$ cat config.mk
export PLATFORM = ihp-sg13g2
export DESIGN_NAME = instr_fetch_unit
export DESIGN_NICKNAME = d
export VERILOG_FILES = /design/src/rtl/instr_fetch_unit.sv
export SDC_FILE = /design/constraint.sdc
export NUM_CORES = 1
export LEC_CHECK = 0
export ABC_AREA = 1
export BUFFER_PORTS_ARGS = -buffer_cell sg13g2_buf_2
export CAP_MARGIN = 20
export CORE_ASPECT_RATIO = 2
export CORE_MARGIN = 20
export CORE_UTILIZATION = 35
export CTS_BUF_LIST = sg13g2_buf_8
export DETAILED_ROUTE_END_ITERATION = 8
export PLACE_DENSITY_LB_ADDON = 0.25
export SYNTH_ARGS = -nofsm -noshare
export SYNTH_HDL_FRONTEND = slang
export SYNTH_SLANG_ARGS = --single-unit
$ cat constraint.sdc
create_clock -name clk -period 2.75 [get_ports clk]
set_input_delay 0.275 -clock clk [delete_from_list [all_inputs] [get_ports clk]]
set_output_delay 0.275 -clock clk [all_outputs]
set_load 0.03 [all_outputs]
$ cat src/rtl/instr_fetch_unit.sv
// instr_fetch_unit: PC owner and fetch FIFO towards decode with delay-slot redirects, halt and misalignment detection
module instr_fetch_unit #(
  parameter logic [31:0] RESET_VECTOR = 32'hBFC00000,
  parameter int DEPTH = 4
) (
  input  logic        clk,
  input  logic        reset,
  output logic [31:0] imem_address,
  input  logic [31:0] imem_instr,
  output logic        instr_valid,
  output logic [31:0] instr,
  output logic [31:0] instr_pc,
  input  logic        instr_ready,
  input  logic        redirect_valid,
  input  logic [31:0] redirect_target,
  output logic        halted,
  output logic        addr_error
);
  localparam int AW = $clog2(DEPTH);
  localparam logic [AW:0] FULL = (AW+1)'(DEPTH);
  typedef enum logic [1:0] {RUN, HALTING, HALTED, ERROR} state_t;
  state_t state;
  logic [31:0] pc;
  logic [31:0] mem_i [DEPTH];
  logic [31:0] mem_p [DEPTH];
  logic [AW-1:0] rd_ptr, wr_ptr;
  logic [AW:0] count, left;
  logic pop, redir, push;
  assign imem_address = pc;
  assign instr_valid = count != '0;
  assign instr = mem_i[rd_ptr];
  assign instr_pc = mem_p[rd_ptr];
  assign pop = instr_valid && instr_ready;
  assign left = count - (AW+1)'(pop);
  assign redir = pop && redirect_valid && state == RUN;
  // on a redirect only the delay slot may be pushed, and only when nothing survives the pop
  assign push = state == RUN && (redir ? left == '0 : left < FULL);
  always_ff @(posedge clk) begin
    if (reset) begin
      pc <= RESET_VECTOR;
      rd_ptr <= '0;
      wr_ptr <= '0;
      count <= '0;
      state <= RUN;
      halted <= 1'b0;
      addr_error <= 1'b0;
    end else begin
      if (push) begin
        mem_i[wr_ptr] <= imem_instr;
        mem_p[wr_ptr] <= pc;
      end
      if (redir) begin
        // the delay slot ends up at rd_ptr+1 whether it was retained or just pushed
        pc <= redirect_target;
        rd_ptr <= rd_ptr + AW'(1);
        wr_ptr <= rd_ptr + AW'(2);
        count <= (AW+1)'(1);
        state <= redirect_target[1:0] != 2'b00 ? ERROR : redirect_target == 32'h0 ? HALTING : RUN;
        addr_error <= addr_error | (redirect_target[1:0] != 2'b00);
      end else begin
        if (push) begin
          pc <= pc + 32'd4;
          wr_ptr <= wr_ptr + AW'(1);
        end
        if (pop) rd_ptr <= rd_ptr + AW'(1);
        count <= count + (AW+1)'(push) - (AW+1)'(pop);
        if (state == HALTING && left == '0) begin
          state <= HALTED;
          halted <= 1'b1;
        end
      end
    end
  end
endmodule

$ cat ihp-sg13g2_excerpts/config.mk
# Some lines of ihp-sg13g2/config.mk
# A value set with ?= is a default, which the design's own settings replace.
export DONT_USE_CELLS += \
sg13g2_lgcp_1 \
sg13g2_sighold \
sg13g2_slgcp_1 \
sg13g2_dfrbp_2
export MIN_ROUTING_LAYER    ?= Metal2
export MAX_ROUTING_LAYER    ?= Metal5
$ cat ihp-sg13g2_excerpts/tech.lef
# Some lines of ihp-sg13g2/lef/sg13g2_tech.lef
LAYER Metal1
  TYPE ROUTING ;
  DIRECTION HORIZONTAL ;
  PITCH 0.42 ;
  WIDTH 0.16 ;
END Metal1
LAYER Metal2
  TYPE ROUTING ;
  DIRECTION VERTICAL ;
  PITCH 0.48 ;
  WIDTH 0.20 ;
END Metal2
LAYER Metal3
  TYPE ROUTING ;
  DIRECTION HORIZONTAL ;
  PITCH 0.42 ;
  WIDTH 0.20 ;
END Metal3
LAYER Metal4
  TYPE ROUTING ;
  DIRECTION VERTICAL ;
  PITCH 0.48 ;
  WIDTH 0.20 ;
END Metal4
LAYER Metal5
  TYPE ROUTING ;
  DIRECTION HORIZONTAL ;
  PITCH 0.42 ;
  WIDTH 0.20 ;
END Metal5
# Some lines of ihp-sg13g2/lef/sg13g2_stdcell.lef
SITE CoreSite
  CLASS CORE ;
  SIZE 0.48 BY 3.78 ;
END CoreSite
$ cat ihp-sg13g2_excerpts/setRC.tcl
# Some lines of ihp-sg13g2/setRC.tcl
# Resistance in kohm and capacitance in pF, per um of wire. Final timing uses extracted values instead.
set_layer_rc -layer Metal2 -resistance 2.53519E-03 -capacitance 1.69121E-04
set_layer_rc -layer Metal3 -resistance 1.54329E-03 -capacitance 1.82832E-04
set_layer_rc -layer Metal4 -resistance 6.31424E-04 -capacitance 1.66454E-04
set_layer_rc -layer Metal5 -resistance 6.84051E-04 -capacitance 8.57431E-05
set_wire_rc -signal -resistance 2.07259E-03 -capacitance 1.73072E-04
set_wire_rc -clock -resistance 2.48603E-03 -capacitance 1.44812E-04
$ cat ihp-sg13g2_excerpts/cells.lib
/* Excerpt of the cell library that the flow read, with its values unchanged. It holds, for a
   selection of cell families, the type with the most instances after synthesis of run 1. Some cells
   of the worst setup path after synthesis of run 1 are included. Some of that path's arcs have
   their delay table, with only the index points near the path's slews and loads. Other cells,
   attributes and tables are omitted. */
/* ihp-sg13g2/lib/sg13g2_stdcell_typ_1p20V_25C.lib */
library (sg13g2_stdcell_typ_1p20V_25C) {
  delay_model : table_lookup;
  capacitive_load_unit (1,pf);
  leakage_power_unit : "1pW";
  time_unit : "1ns";
  voltage_unit : "1V";
  nom_temperature : 25;
  nom_voltage : 1.2;
  operating_conditions (sg13g2_stdcell_typ_1p20V_25C) {
    process : 1;
    temperature : 25;
    voltage : 1.2;
  }
  lu_table_template (TIMING_DELAY_7x7ds1) {
    variable_1 : input_net_transition;
    variable_2 : total_output_net_capacitance;
  }
  cell (sg13g2_and2_2) {
    area : 10.8864;
    pin (X) {
      direction : "output";
      function : "(A*B)";
      max_capacitance : 0.6;
      timing () {
        related_pin : "A";
        timing_sense : positive_unate;
        timing_type : combinational;
        cell_rise (TIMING_DELAY_7x7ds1) {
          index_1 ("0.0966, 0.174");
          index_2 ("0.001, 0.0468");
          values ( \
            "0.118442, 0.19711", \
            "0.144467, 0.225039" \
          );
        }
      }
    }
    pin (A) {
      direction : "input";
      capacitance : 0.00253864;
    }
    pin (B) {
      direction : "input";
      capacitance : 0.00255322;
    }
  }
  cell (sg13g2_dfrbpq_1) {
    area : 48.9888;
    cell_leakage_power : 510.516;
    pin (Q) {
      direction : "output";
      function : "IQ";
      max_capacitance : 0.3;
      timing () {
        related_pin : "CLK";
        timing_sense : non_unate;
        timing_type : rising_edge;
        cell_rise (TIMING_DELAY_7x7ds1) {
          index_1 ("0.0186, 0.0966");
          index_2 ("0.039, 0.0648");
          values ( \
            "0.264872, 0.336742", \
            "0.303134, 0.374646" \
          );
        }
      }
    }
    pin (CLK) {
      direction : "input";
      capacitance : 0.00276968;
    }
    pin (D) {
      direction : "input";
      capacitance : 0.00141962;
    }
    pin (RESET_B) {
      direction : "input";
      capacitance : 0.00508666;
    }
    ff (IQ,IQN) {
      clear : "RESET_B'";
      clocked_on : "CLK";
      next_state : "D";
    }
  }
  cell (sg13g2_nand2_1) {
    area : 7.2576;
    cell_leakage_power : 81.2456;
    pin (Y) {
      direction : "output";
      function : "!(A*B)";
      max_capacitance : 0.3;
    }
    pin (A) {
      direction : "input";
      capacitance : 0.00288593;
    }
    pin (B) {
      direction : "input";
      capacitance : 0.00297812;
    }
  }
  cell (sg13g2_nand3_1) {
    area : 9.072;
    pin (Y) {
      direction : "output";
      function : "!(A*B*C)";
      max_capacitance : 0.3;
      timing () {
        related_pin : "A";
        timing_sense : negative_unate;
        timing_type : combinational;
        cell_fall (TIMING_DELAY_7x7ds1) {
          index_1 ("0.0186, 0.0966");
          index_2 ("0.001, 0.0234");
          values ( \
            "0.0439296, 0.180243", \
            "0.0694206, 0.217081" \
          );
        }
      }
    }
    pin (A) {
      direction : "input";
      capacitance : 0.00287977;
    }
    pin (B) {
      direction : "input";
      capacitance : 0.00300949;
    }
    pin (C) {
      direction : "input";
      capacitance : 0.00297917;
    }
  }
  cell (sg13g2_nor3_2) {
    area : 16.3296;
    pin (Y) {
      direction : "output";
      function : "!(A+B+C)";
      max_capacitance : 0.6;
      timing () {
        related_pin : "C";
        timing_sense : negative_unate;
        timing_type : combinational;
        cell_rise (TIMING_DELAY_7x7ds1) {
          index_1 ("0.0186, 0.0966, 0.174, 0.3294");
          index_2 ("0.001, 0.0468, 0.078");
          values ( \
            "0.0462979, 0.253526, 0.390759", \
            "0.0695274, 0.282839, 0.420789", \
            "0.0837911, 0.313448, 0.451341", \
            "0.103388, 0.372808, 0.514885" \
          );
        }
      }
    }
    pin (A) {
      direction : "input";
      capacitance : 0.00575969;
    }
    pin (B) {
      direction : "input";
      capacitance : 0.0057518;
    }
    pin (C) {
      direction : "input";
      capacitance : 0.00557185;
    }
  }
  cell (sg13g2_o21ai_1) {
    area : 9.072;
    cell_leakage_power : 126.64;
    pin (Y) {
      direction : "output";
      function : "!((A1+A2)*B1)";
      max_capacitance : 0.3;
    }
    pin (A1) {
      direction : "input";
      capacitance : 0.00337155;
    }
    pin (A2) {
      direction : "input";
      capacitance : 0.0033406;
    }
    pin (B1) {
      direction : "input";
      capacitance : 0.00320963;
    }
  }
}
### Cells and area after synthesis of run 1, for the excerpt's cell types

Cells by type:

| library cell | number | area of all instances (um2) |
|---|---|---|
| nand2_1 | 420 | 3,048.2 |
| dfrbpq_1 | 301 | 14,745.6 |
| o21ai_1 | 281 | 2,549.2 |
| nand3_1 | 15 | 136.1 |
| nor3_2 | 5 | 81.6 |
| and2_2 | 1 | 10.9 |
| other types (21) | 537 | 4,569.4 |
| all cells | 1,560 | 25,141.1 |

### Worst setup path after synthesis of run 1, arc by arc

OpenSTA, ideal clock, no wires.

| start of the path | value |
|---|---|
| kind | register to register |
| clock arrival at the launching flip-flop | 0.0000 ns |

Arc by arc:

| library cell | pins | edge in and out | input slew (ns) | load capacitance (pF) | arc delay (ns) |
|---|---|---|---|---|---|
| dfrbpq_1 | CLK -> Q | rise -> rise | 0.0000 | 0.0391 | 0.2561 |
| nand3_1 | B -> Y | rise -> fall | 0.1661 | 0.0167 | 0.2045 |
| nor3_2 | C -> Y | fall -> rise | 0.1750 | 0.0058 | 0.1081 |
| nand4_1 | A -> Y | rise -> fall | 0.0962 | 0.0111 | 0.1668 |
| nor3_2 | C -> Y | fall -> rise | 0.1694 | 0.0088 | 0.1220 |
| nand4_1 | A -> Y | rise -> fall | 0.1123 | 0.0136 | 0.1931 |
| nor3_2 | C -> Y | fall -> rise | 0.1926 | 0.0117 | 0.1407 |
| nand4_1 | A -> Y | rise -> fall | 0.1316 | 0.0140 | 0.2035 |
| nor3_2 | C -> Y | fall -> rise | 0.2000 | 0.0088 | 0.1274 |
| nand4_1 | A -> Y | rise -> fall | 0.1164 | 0.0142 | 0.2001 |
| nor3_2 | C -> Y | fall -> rise | 0.2004 | 0.0166 | 0.1674 |
| and2_2 | A -> X | rise -> rise | 0.1604 | 0.0110 | 0.1573 |
| nand2_2 | A -> Y | rise -> fall | 0.0459 | 0.0057 | 0.0461 |
| nand2_1 | A -> Y | fall -> rise | 0.0490 | 0.0029 | 0.0371 |
| nand3_1 | A -> Y | rise -> fall | 0.0336 | 0.0028 | 0.0602 |
| nand2_1 | A -> Y | fall -> rise | 0.0548 | 0.0014 | 0.0338 |

| at the end point | value |
|---|---|
| data arrival time | 2.2242 ns |
| data required time | 2.6306 ns |
| path slack | 0.4064 ns |

==> run metrics, run 1 <==
root buffer cell=buf_8; number of global-route vias before repair=between 10000 and 15000; most used cell, CP=nor3_2; Metal4 WL=~1.0 mm; Initial Utilization=0.355; placer's final routability congestion estimate=0.537; synth top area cells=dfrbpq_1 59%, nand2_1 12%, o21ai_1 10%, a21oi_1 5.8%, buf_1 3.3%; Worst Tran Pin Value=0.384 ns; max-fanout violation count=0; die area=around 96000 um^2; max cap viols=0; CTS tree=built; crit-path cells=inv_1 -> nor3_2 -> nand4_1 -> buf_2 -> nor3_2 -> nand4_1 -> nor3_2 -> nand4_1 -> buf_2 -> nor3_2 -> nand4_1 -> nor3_2 -> and2_2 -> nand2_2 -> nand2_1 -> nand3_1 -> nand2_1; unrepaired setup endpoints after global routing=no; clock sinks=301; Congestion Overflow GR=0; antenna violation net count after detailed routing=0; most common cell after layout, fill and taps aside=nand2_1; placed wire-length estimate=42.8 mm; CTS Buf Count=47; Post-CTS Setup Bufs=0; Routed Metal2 length=30.6 mm; CP Data Required Time=2.93 ns; Area Growth Syn to Fin=21.9%; wire per inst=25.4 um; slowest stage cell, crit path=nor3_2; Core ar.=70800 um^2; largest net degree at the start of global routing=9; FP Rows=roughly 100; Yosys top cell area share=0.587; CTS H-tree lvls=3; Slew Viols, Final=0; Mapped Avg Cell Area=16.1 um^2; DR vias=12200; post-synthesis cell type count=27; num tapcells=0; Peak VDD IR=13.2 mV; fraction of layout instances using a drive strength above 1=0.112; Hold Slack=0.170 ns; Cells after Synth=around 1600; Final Hold Viols=0; Crit. End Element=register; initial antenna violation count=0; biggest area consumer among synthesized cells=dfrbpq_1; Synth Register Bits=301; Port Buffers=166; chip width=230 um; Worst EP arrival=2.65 ns; critical path peak fanout=7; kind of critical path=reg2reg; Setup TNS=0 ns; reg-to-reg slack, setup=0.28 ns; f_max=roughly 400 MHz; ant diodes=0; Clock Path Buffers=3; I/O Pins=167; fin crit share=0.900; PD cells=520 nW/um^2; cts hold-fix bufs=0; Die Span Y=419 um; Initial DRC Count=536; Filler Cells Inserted=4424; Setup-failing EPs final=0; Synth warnings=1; gr usage total=0.0750; outcome=completed; Setup Skew=0.00593 ns; Nets=2221; drt drc=0; Mapped Area=25100 um^2; Leakage Power=2620 nW; max incr delay on CP=around 0.22 ns; clock transition at the registers of the reported paths=0.03 ns; first-pass GRT wire length=84.4 mm; Main synth FF type=dfrbpq_1; Post-CTS Resized=0; most frequent cells in the layout=420 x nand2_1, 301 x dfrbpq_1, 301 x tiehi, 281 x o21ai_1, 178 x buf_1; Metal3 wire len=23.1 mm; Routed WL=54.7 mm; Hold WC Path Type=in2reg; fin crit period=2.47 ns; CP Launch Type=register; drt pass-1 iters=4; slew margin rel.=0.847; Clk Latency, worst-skew pair=0.30 ns; drt via density=approximately 5.6; Seq/Total Area, Yosys=0.587
## cell usage after synthesis (2+ instances only)
cell type	number
a21oi_1	160
nand2_1	420
nor3_2	5
nor3_1	8
o21ai_1	281
nand2b_1	2
nand3b_1	3
a22oi_1	76
nor2_1	35
nand3_1	15
nand4_1	7
buf_2	2
dfrbpq_1	301
inv_1	91
nor4_1	6
buf_1	114
nand2_2	2
and2_1	3
a221oi_1	17
a21o_1	3
xnor2_1	3
## metrics by stage
stage / util / power [mW] / setup WS, ns / instance area, um^2 / cells
final: 0.433 / 15.9 / 0.275 / 30600 / 2155
after global routing: 0.433 / 16.9 / 0.0259 / 30600 / 2155
after CTS: 0.432 / 16.1 / 0.133 / 30600 / 2149
after detailed placement: 0.416 / 13.6 / 0.165 / 29400 / 2098
after global placement: 0.416 / 13.6 / 0.255 / 29400 / 2098
after floorplan: - / 11.8 / 0.406 / 27300 / 1860
## final timing paths
kind / start / to / cells past startpoint
min reg2reg: mem_p[2][3] / mem_p[2][3] / 2
max: imem_address[5] / imem_address[29] / 17
max reg2reg: imem_address[5] / imem_address[29] / 17
min: reset / imem_address[16] / 2
## area by class of cell
type	instances	area, um^2	share of cell area
clock buffers	49	1160	0.0377
clock inverters	2	12.7	0.000414
inverters	92	503	0.0164
multi-input cells	1050	9040	0.295
flip-flops and latches	301	14700	0.481
tie cells	301	2180	0.0713
repair buffers	360	3000	0.0980
## power breakdown
group | internal, mW | switching (mW) | total [mW]
combinational | 1.51 | 3.02 | 4.53
sequential | 8.35 | 0.635 | 8.98
clock | 1.32 | 1.12 | 2.44
## layer usage
layer	global-route usage	share of wire	vias up
Metal5	0	0	-
Metal4	0.000311	0.019	0
Metal1	-	-	6425
Metal2	0.195	0.56	5573
Metal3	0.112	0.42	164
## sequential cells by signal (all words and copies together), names as in the netlist, named ones only
register	count
rd_ptr	2
mem_p	128
imem_address	32
addr_error	1
halted	1
count	3
state	2
mem_i	128
wr_ptr	2
## critical path: cells and delay by family (launching register included)
family | cells | cell delay [ns]
and+or+nand+nor | 14 | 1.79
buffers and inverters | 3 | 0.37
DFF | 1 | 0.20
## logic make-up after synthesis
kind of cell / after synthesis / share of synthesized area
compound gates: 537 / 0.203
simple gates: 509 / 0.154
buf+inv: 208 / 0.0536
flops: 301 / 0.587
other cells: 1 / 0.000289
xor+xnor: 4 / 0.00231
(Power assumes the default switching activity.)
==> inputs of run 2 (changes only) <==
--- a/config.mk
+++ b/config.mk
@@ -8,7 +8,6 @@
 export ABC_AREA = 1
 export BUFFER_PORTS_ARGS = -buffer_cell sg13g2_buf_2
 export CAP_MARGIN = 20
-export CORE_ASPECT_RATIO = 2
 export CORE_MARGIN = 20
 export CORE_UTILIZATION = 35
 export CTS_BUF_LIST = sg13g2_buf_8
==> run 2 against run 1 <==
  * Final area shrank 0.27%
  * Clock power is essentially flat
  * Core utilization shrank 0.18 points
  * Via count shrank 2.3%
  * Sequential power is essentially flat
  * Worst hold slack gained 0.016 ns
  * Routed wire length shrank 3.1%
  * Cell count shrank 0.46%
  * Critical path type unchanged
==> run metrics, run 2 (synthesized netlist as in run 1, its figures left out) <==
outcome=completed; die area=94900 um^2 (-1.4%); Worst Slack Setup Final=0.218 ns (-0.0574 ns); Initial DRC Count=434 (-19%); Setup Skew=0.00909 ns (+0.00316 ns); FP Rows=70 (-29%); Metal3 wire len=26.2 mm (+14%); clock sinks=301 (unchanged); fin crit period=2.53 ns (+0.0574 ns); fin crit share=0.921 (+0.0209); drt pass-1 iters=4 (unchanged); wire per inst=24.7 um (-2.6%); DR vias=11900 (-2.3%); CTS H-tree lvls=3 (unchanged); dpl ws=0.0951 ns (-0.0702 ns); Nets=2211 (-0.45%); slew margin rel.=0.864 (+0.0174); PD cells=520 nW/um^2 (-0.14%); CTS tree=built; depth of the most critical reg-to-reg path=17 (unchanged); Congestion Overflow GR=0 (unchanged); Hold Path Cell Cnt=3 (+1); initial antenna violation count=0 (unchanged); placer's final routability congestion estimate=0.541 (+0.86%); fraction of layout instances using a drive strength above 1=0.113 (+0.000988); Peak VDD IR=19.9 mV (+51%); largest net degree at the start of global routing=9 (unchanged); Hold Slack=0.185 ns (+0.0156 ns); Final Hold Viols=0 (unchanged); Port Buffers=166 (unchanged); reg-to-reg startpoint=imem_address[2]; cts hold-fix bufs=0 (unchanged); Worst Tran Pin Value=0.340 ns (-0.0436 ns); Routed Metal2 length=26.1 mm (-15%); Core ar.=70900 um^2 (+0.14%); clock transition at the registers of the reported paths=0.03 ns (about the same); number of global-route vias before repair=12600 (+1.6%); reg-to-reg slack, setup=0.22 ns (-0.06 ns); Setup TNS=0 ns (unchanged); Crit. End Element=register; Clk Latency, worst-skew pair=0.30 ns (about the same); placed cells=2088 (-0.48%); Die Span Y=308 um (-26%); Leakage Power=2640 nW (+0.54%); CTS Buf Count=47 (unchanged); Hold WC Path Type=in2reg; Hold Path End=imem_address[1]; worst hold start=redirect_target[1]; Metal4 WL=758 um (-25%); total power=15.9 mW (-0.41%); antenna violation net count after detailed routing=0 (unchanged); Clock Path Buffers=3 (unchanged); Post-Place Cell Area=29400 um^2 (-0.28%); kind of critical path=reg2reg; drt drc=0 (unchanged); CP Launch Type=register; Area Growth Syn to Fin=21.6%; ant diodes=0 (unchanged); drt via density=5.54 (-1.8%); most frequent cells in the layout=420 x nand2_1, 301 x dfrbpq_1, 301 x tiehi, 281 x o21ai_1, 177 x buf_2; unrepaired setup endpoints after global routing=no; most common cell after layout, fill and taps aside=nand2_1; fin area=30600 um^2 (-0.27%); chip width=308 um (+34%); num tapcells=0 (unchanged); FF-to-FF End=imem_address[29]; fin cells=2145 (-0.46%); CP Data Required Time=2.93 ns (about the same); Setup-failing EPs final=0 (unchanged); placed wire-length estimate=41.4 mm (-3.4%); Routed WL=53.0 mm (-3.1%); first-pass GRT wire length=82.2 mm (-2.5%); max-fanout violation count=0 (unchanged); I/O Pins=167 (unchanged); max cap viols=0 (unchanged); critical path peak fanout=5 (-2); Finished Core Util=0.431 (-0.00175); Initial Utilization=0.355 (-0.000491); Slew Viols, Final=0 (unchanged); f_max=395 MHz (-2.3%); gr usage total=0.0727 (-0.00224); root buffer cell=buf_8; Worst EP arrival=2.71 ns (+0.06 ns)
==> run 2: power by group <==
group          switching (mW)  internal (mW)  total (mW)
Combinational            3.00           1.49        4.49
Sequential              0.624           8.35        8.97
Clock                    1.10           1.32        2.42
Total                    4.73           11.2        15.9
==> run 2: per-layer routing <==
layer / track usage / part of all wire / vias to the layer above
Metal5: 0 / 0 / -
Metal4: 0 / 0.014 / 0
Metal3: 0.133 / 0.49 / 120
Metal2: 0.160 / 0.49 / 5367
Metal1: - / - / 6398
==> run 2: worst max-delay path, stage by stage (launching register included) <==
cell,delay [ns]
dfrbpq_1,0.21
nand3_1,0.16
nor3_2,0.12
nand4_1,0.20
nor3_2,0.16
nand4_1,0.13
buf_2,0.11
nor3_2,0.13
nand4_1,0.15
buf_2,0.12
nor3_2,0.12
nand4_1,0.23
nor3_2,0.22
and2_2,0.17
nand2_2,0.05
nand2_1,0.04
nand3_1,0.07
nand2_1,0.04
==> run 2: what timing repair did <==
item / 4_1_cts / 5_1_grt
setup buffers: 0 / 6
gates resized for setup: 0 / 0
setup endpoints to repair: 0 / 6
==> run 2: final cells by class <==
class	instances	area, um^2
tie cells	301	2180
multi-input cells	1050	9040
clock inverters	2	12.7
inverters	92	503
flip-flops and latches	301	14700
clock buffers	49	1160
fillers	4421	40300
repair buffers	350	2920
==> run 2: worst max-delay path by stage <==
stage,from,to,slack [ns]
finish,imem_address[2],imem_address[29],0.22
floorplan,imem_address[3],imem_address[29],0.41
global placement,imem_address[3],imem_address[29],0.20
detailed placement,imem_address[4],imem_address[29],0.1
global route,imem_address[4],imem_address[29],0.006
CTS,imem_address[4],imem_address[29],0.07
==> inputs of run 3 (changes only) <==
--- a/config.mk
+++ b/config.mk
@@ -5,7 +5,6 @@
 export SDC_FILE = /design/constraint.sdc
 export NUM_CORES = 1
 export LEC_CHECK = 0
-export ABC_AREA = 1
 export BUFFER_PORTS_ARGS = -buffer_cell sg13g2_buf_2
 export CAP_MARGIN = 20
 export CORE_MARGIN = 20
==> run 3 against run 2 <==
  * Global-route usage down 0.46 points
  * Worst hold slack worse by 0.023 ns
  * Clock skew up 0.0038 ns
  * Clock-buffer cell count unchanged
  * Cell count down 28%
  * Non-clock buffer count down 71
  * Core utilization down 1.8 points
  * Critical path depth down 13
  * Via count down 23%
  * Clock power about the same
==> run metrics, run 3 <==
Mapped Area=26300 um^2 (+4.8%); Post-CTS Resized=0 (unchanged); max-fanout violation count=0 (unchanged); fin crit period=1.87 ns (-0.660 ns); slew margin rel.=0.756 (-0.108); reg-to-reg startpoint=count[2]; Post-Place Cell Area=29300 um^2 (-0.33%); crit-path cells=buf_4 -> buf_1 -> mux4_1 -> buf_2; crit path to=instr[3]; Initial DRC Count=344 (-21%); chip width=314 um (+2.0%); Initial Utilization=0.358 (+0.00329); CP bufs+invs=3 (+1); crit-path leading delay family=buffers and inverters; depth of the most critical reg-to-reg path=8 (-9); Hold Slack=0.162 ns (-0.0229 ns); placer's final routability congestion estimate=0.514 (-5.0%); initial antenna violation count=0 (unchanged); clock sinks=301 (unchanged); Mapped Avg Cell Area=25.8 um^2 (+60%); outcome=completed; total stage count of the critical path=4 (-13); Routed WL=51.7 mm (-2.5%); first-pass GRT wire length=77.2 mm (-6.1%); Synth warnings=1 (unchanged); drt via density=5.90 (+6.5%); fin cells=1543 (-28%); Final Hold Viols=0 (unchanged); post-synthesis cell type count=34 (+26%); Cells after Synth=1021 (-35%); Setup Skew=0.0129 ns (+0.00377 ns); FP Rows=71 (+1.4%); CP Data Required Time=2.48 ns (-0.45 ns); wire per inst=33.5 um (+36%); ant diodes=0 (unchanged); dpl ws=0.831 ns (+0.735 ns); CP Launch Type=register; cts hold-fix bufs=0 (unchanged); Nets=1608 (-27%); Setup-failing EPs final=0 (unchanged); Seq/Total Area, Yosys=0.560 (-0.0267); Die Span Y=314 um (+2.0%); max cap viols=0 (unchanged); Clk Latency, worst-skew pair=0.30 ns (about the same); fraction of layout instances using a drive strength above 1=0.152 (+0.0388); Core ar.=73600 um^2 (+3.8%); biggest area consumer among synthesized cells=dfrbpq_1; kind of critical path=reg2out; Area Growth Syn to Fin=15.5%; Worst Tran Pin Value=0.612 ns (+0.272 ns); placed wire-length estimate=39.9 mm (-3.7%); Post-synth top cells=301 x dfrbpq_1, 257 x mux2_1, 65 x mux4_1, 40 x a21oi_1, 39 x buf_8; CTS H-tree lvls=3 (unchanged); die area=98800 um^2 (+4.1%); most frequent cells in the layout=301 x dfrbpq_1, 301 x tiehi, 257 x mux2_1, 177 x buf_2, 101 x buf_1; PD cells=459 nW/um^2 (-12%); Worst EP arrival=1.60 ns (-1.11 ns); Main synth FF type=dfrbpq_1; clock transition at the registers of the reported paths=0.03 ns (about the same); Finished Core Util=0.414 (-0.0177); number of global-route vias before repair=10100 (-20%); root buffer cell=buf_8; Hold WC Path Type=in2reg; I/O Pins=167 (unchanged); Yosys top cell area share=0.560 (-0.0267); Slew Viols, Final=0 (unchanged); critical path peak fanout=8 (+3); Worst Slack Setup Final=0.877 ns (+0.660 ns); max incr delay on CP=0.32 ns (+0.09 ns); gr usage total=0.0681 (-0.00462); Crit. End Element=output port; Leakage Power=2870 nW (+8.7%); synth top area cells=dfrbpq_1 56%, mux2_1 18%, mux4_1 9.4%, buf_8 3.5%, a21oi_1 1.4%; drt pass-1 iters=4 (unchanged); antenna violation net count after detailed routing=0 (unchanged); Peak VDD IR=8.50 mV (-57%); total power=14.0 mW (-12%); most frequent cell after synthesis=dfrbpq_1; DR vias=9107 (-23%); CTS Buf Count=47 (unchanged); fin crit share=0.681 (-0.240); slowest stage cell, crit path=dfrbpq_1; FF-to-FF End=imem_address[24]; Congestion Overflow GR=0 (unchanged); drt drc=0 (unchanged); CTS tree=built; largest net degree at the start of global routing=9 (unchanged); fin area=30400 um^2 (-0.46%); reg-to-reg slack, setup=0.90 ns (+0.68 ns); placed cells=1491 (-29%); Port Buffers=166 (unchanged); num tapcells=0 (unchanged); unrepaired setup endpoints after global routing=no; Post-CTS Setup Bufs=0 (unchanged); Synth Register Bits=301 (unchanged); Clock Path Buffers=3 (unchanged); Setup TNS=0 ns (unchanged); f_max=534 MHz (+35%)
==> run 3: cell types whose count changed after synthesis, moves of 13 or more <==
cell | previous run | this run
a21oi_1 | 160 | 40
a22oi_1 | 76 | 8
buf_1 | 114 | 24
buf_2 | 2 | 27
buf_4 | 0 | 19
buf_8 | 0 | 39
inv_1 | 91 | 20
mux2_1 | 0 | 257
mux4_1 | 0 | 65
nand2_1 | 420 | 26
nand4_1 | 7 | 21
nor2_1 | 35 | 22
o21ai_1 | 281 | 36
==> run 3: worst min-delay path by stage <==
stage	from	to	slack, ns	depth (start not counted)
after floorplan	mem_i[1][0]	mem_i[1][0]	0.30	1
after global placement	mem_p[1][8]	mem_p[1][8]	0.31	1
after detailed placement	mem_p[1][10]	mem_p[1][10]	0.31	1
after CTS	redirect_target[1]	imem_address[1]	0.12	3
after global routing	redirect_target[1]	imem_address[1]	0.12	3
final	redirect_target[1]	imem_address[1]	0.16	3
==> run 3: layer usage <==
metal	vias up	wire length [um]	global-route usage
Metal5	-	44	0
Metal2	4208	26200	0.156
Metal4	7	509	0.000388
Metal3	89	24900	0.120
Metal1	4803	-	-
==> run 3: cells by family after synthesis <==
| logic type | count (synthesis) | synth area share |
|---|---|---|
| multiplexers | 326 | 0.274 |
| AO/OA/AOI/OAI | 106 | 0.0413 |
| buffers and inverters | 129 | 0.0654 |
| XOR/XNOR | 10 | 0.00551 |
| AND/OR/NAND/NOR | 148 | 0.0536 |
| flip-flops | 301 | 0.560 |
| other | 1 | 0.000276 |
==> run 3: worst reg2reg max path, stage by stage (launching register included) <==
cell	delay, ns
dfrbpq_1	0.21
buf_1	0.16
a21oi_1	0.14
nand2_1	0.27
nand2_1	0.24
buf_1	0.23
buf_1	0.21
nand4_1	0.16
nand4_1	0.10
==> run 3: power breakdown <==
part	switching [mW]	total (mW)	internal (mW)
sequential	0.540	8.48	7.94
clock	1.11	2.43	1.32
combinational	1.39	3.07	1.69
==> run 3: layout make-up <==
cell class / count / area, um^2
tie: 301 / 2180
timing repair buffer: 279 / 2350
sequential: 301 / 14700
clock buffer: 49 / 1160
multi-input combinational: 590 / 9860
inverter: 20 / 109
clock inverter: 3 / 16.3
fill: 4345 / 43100
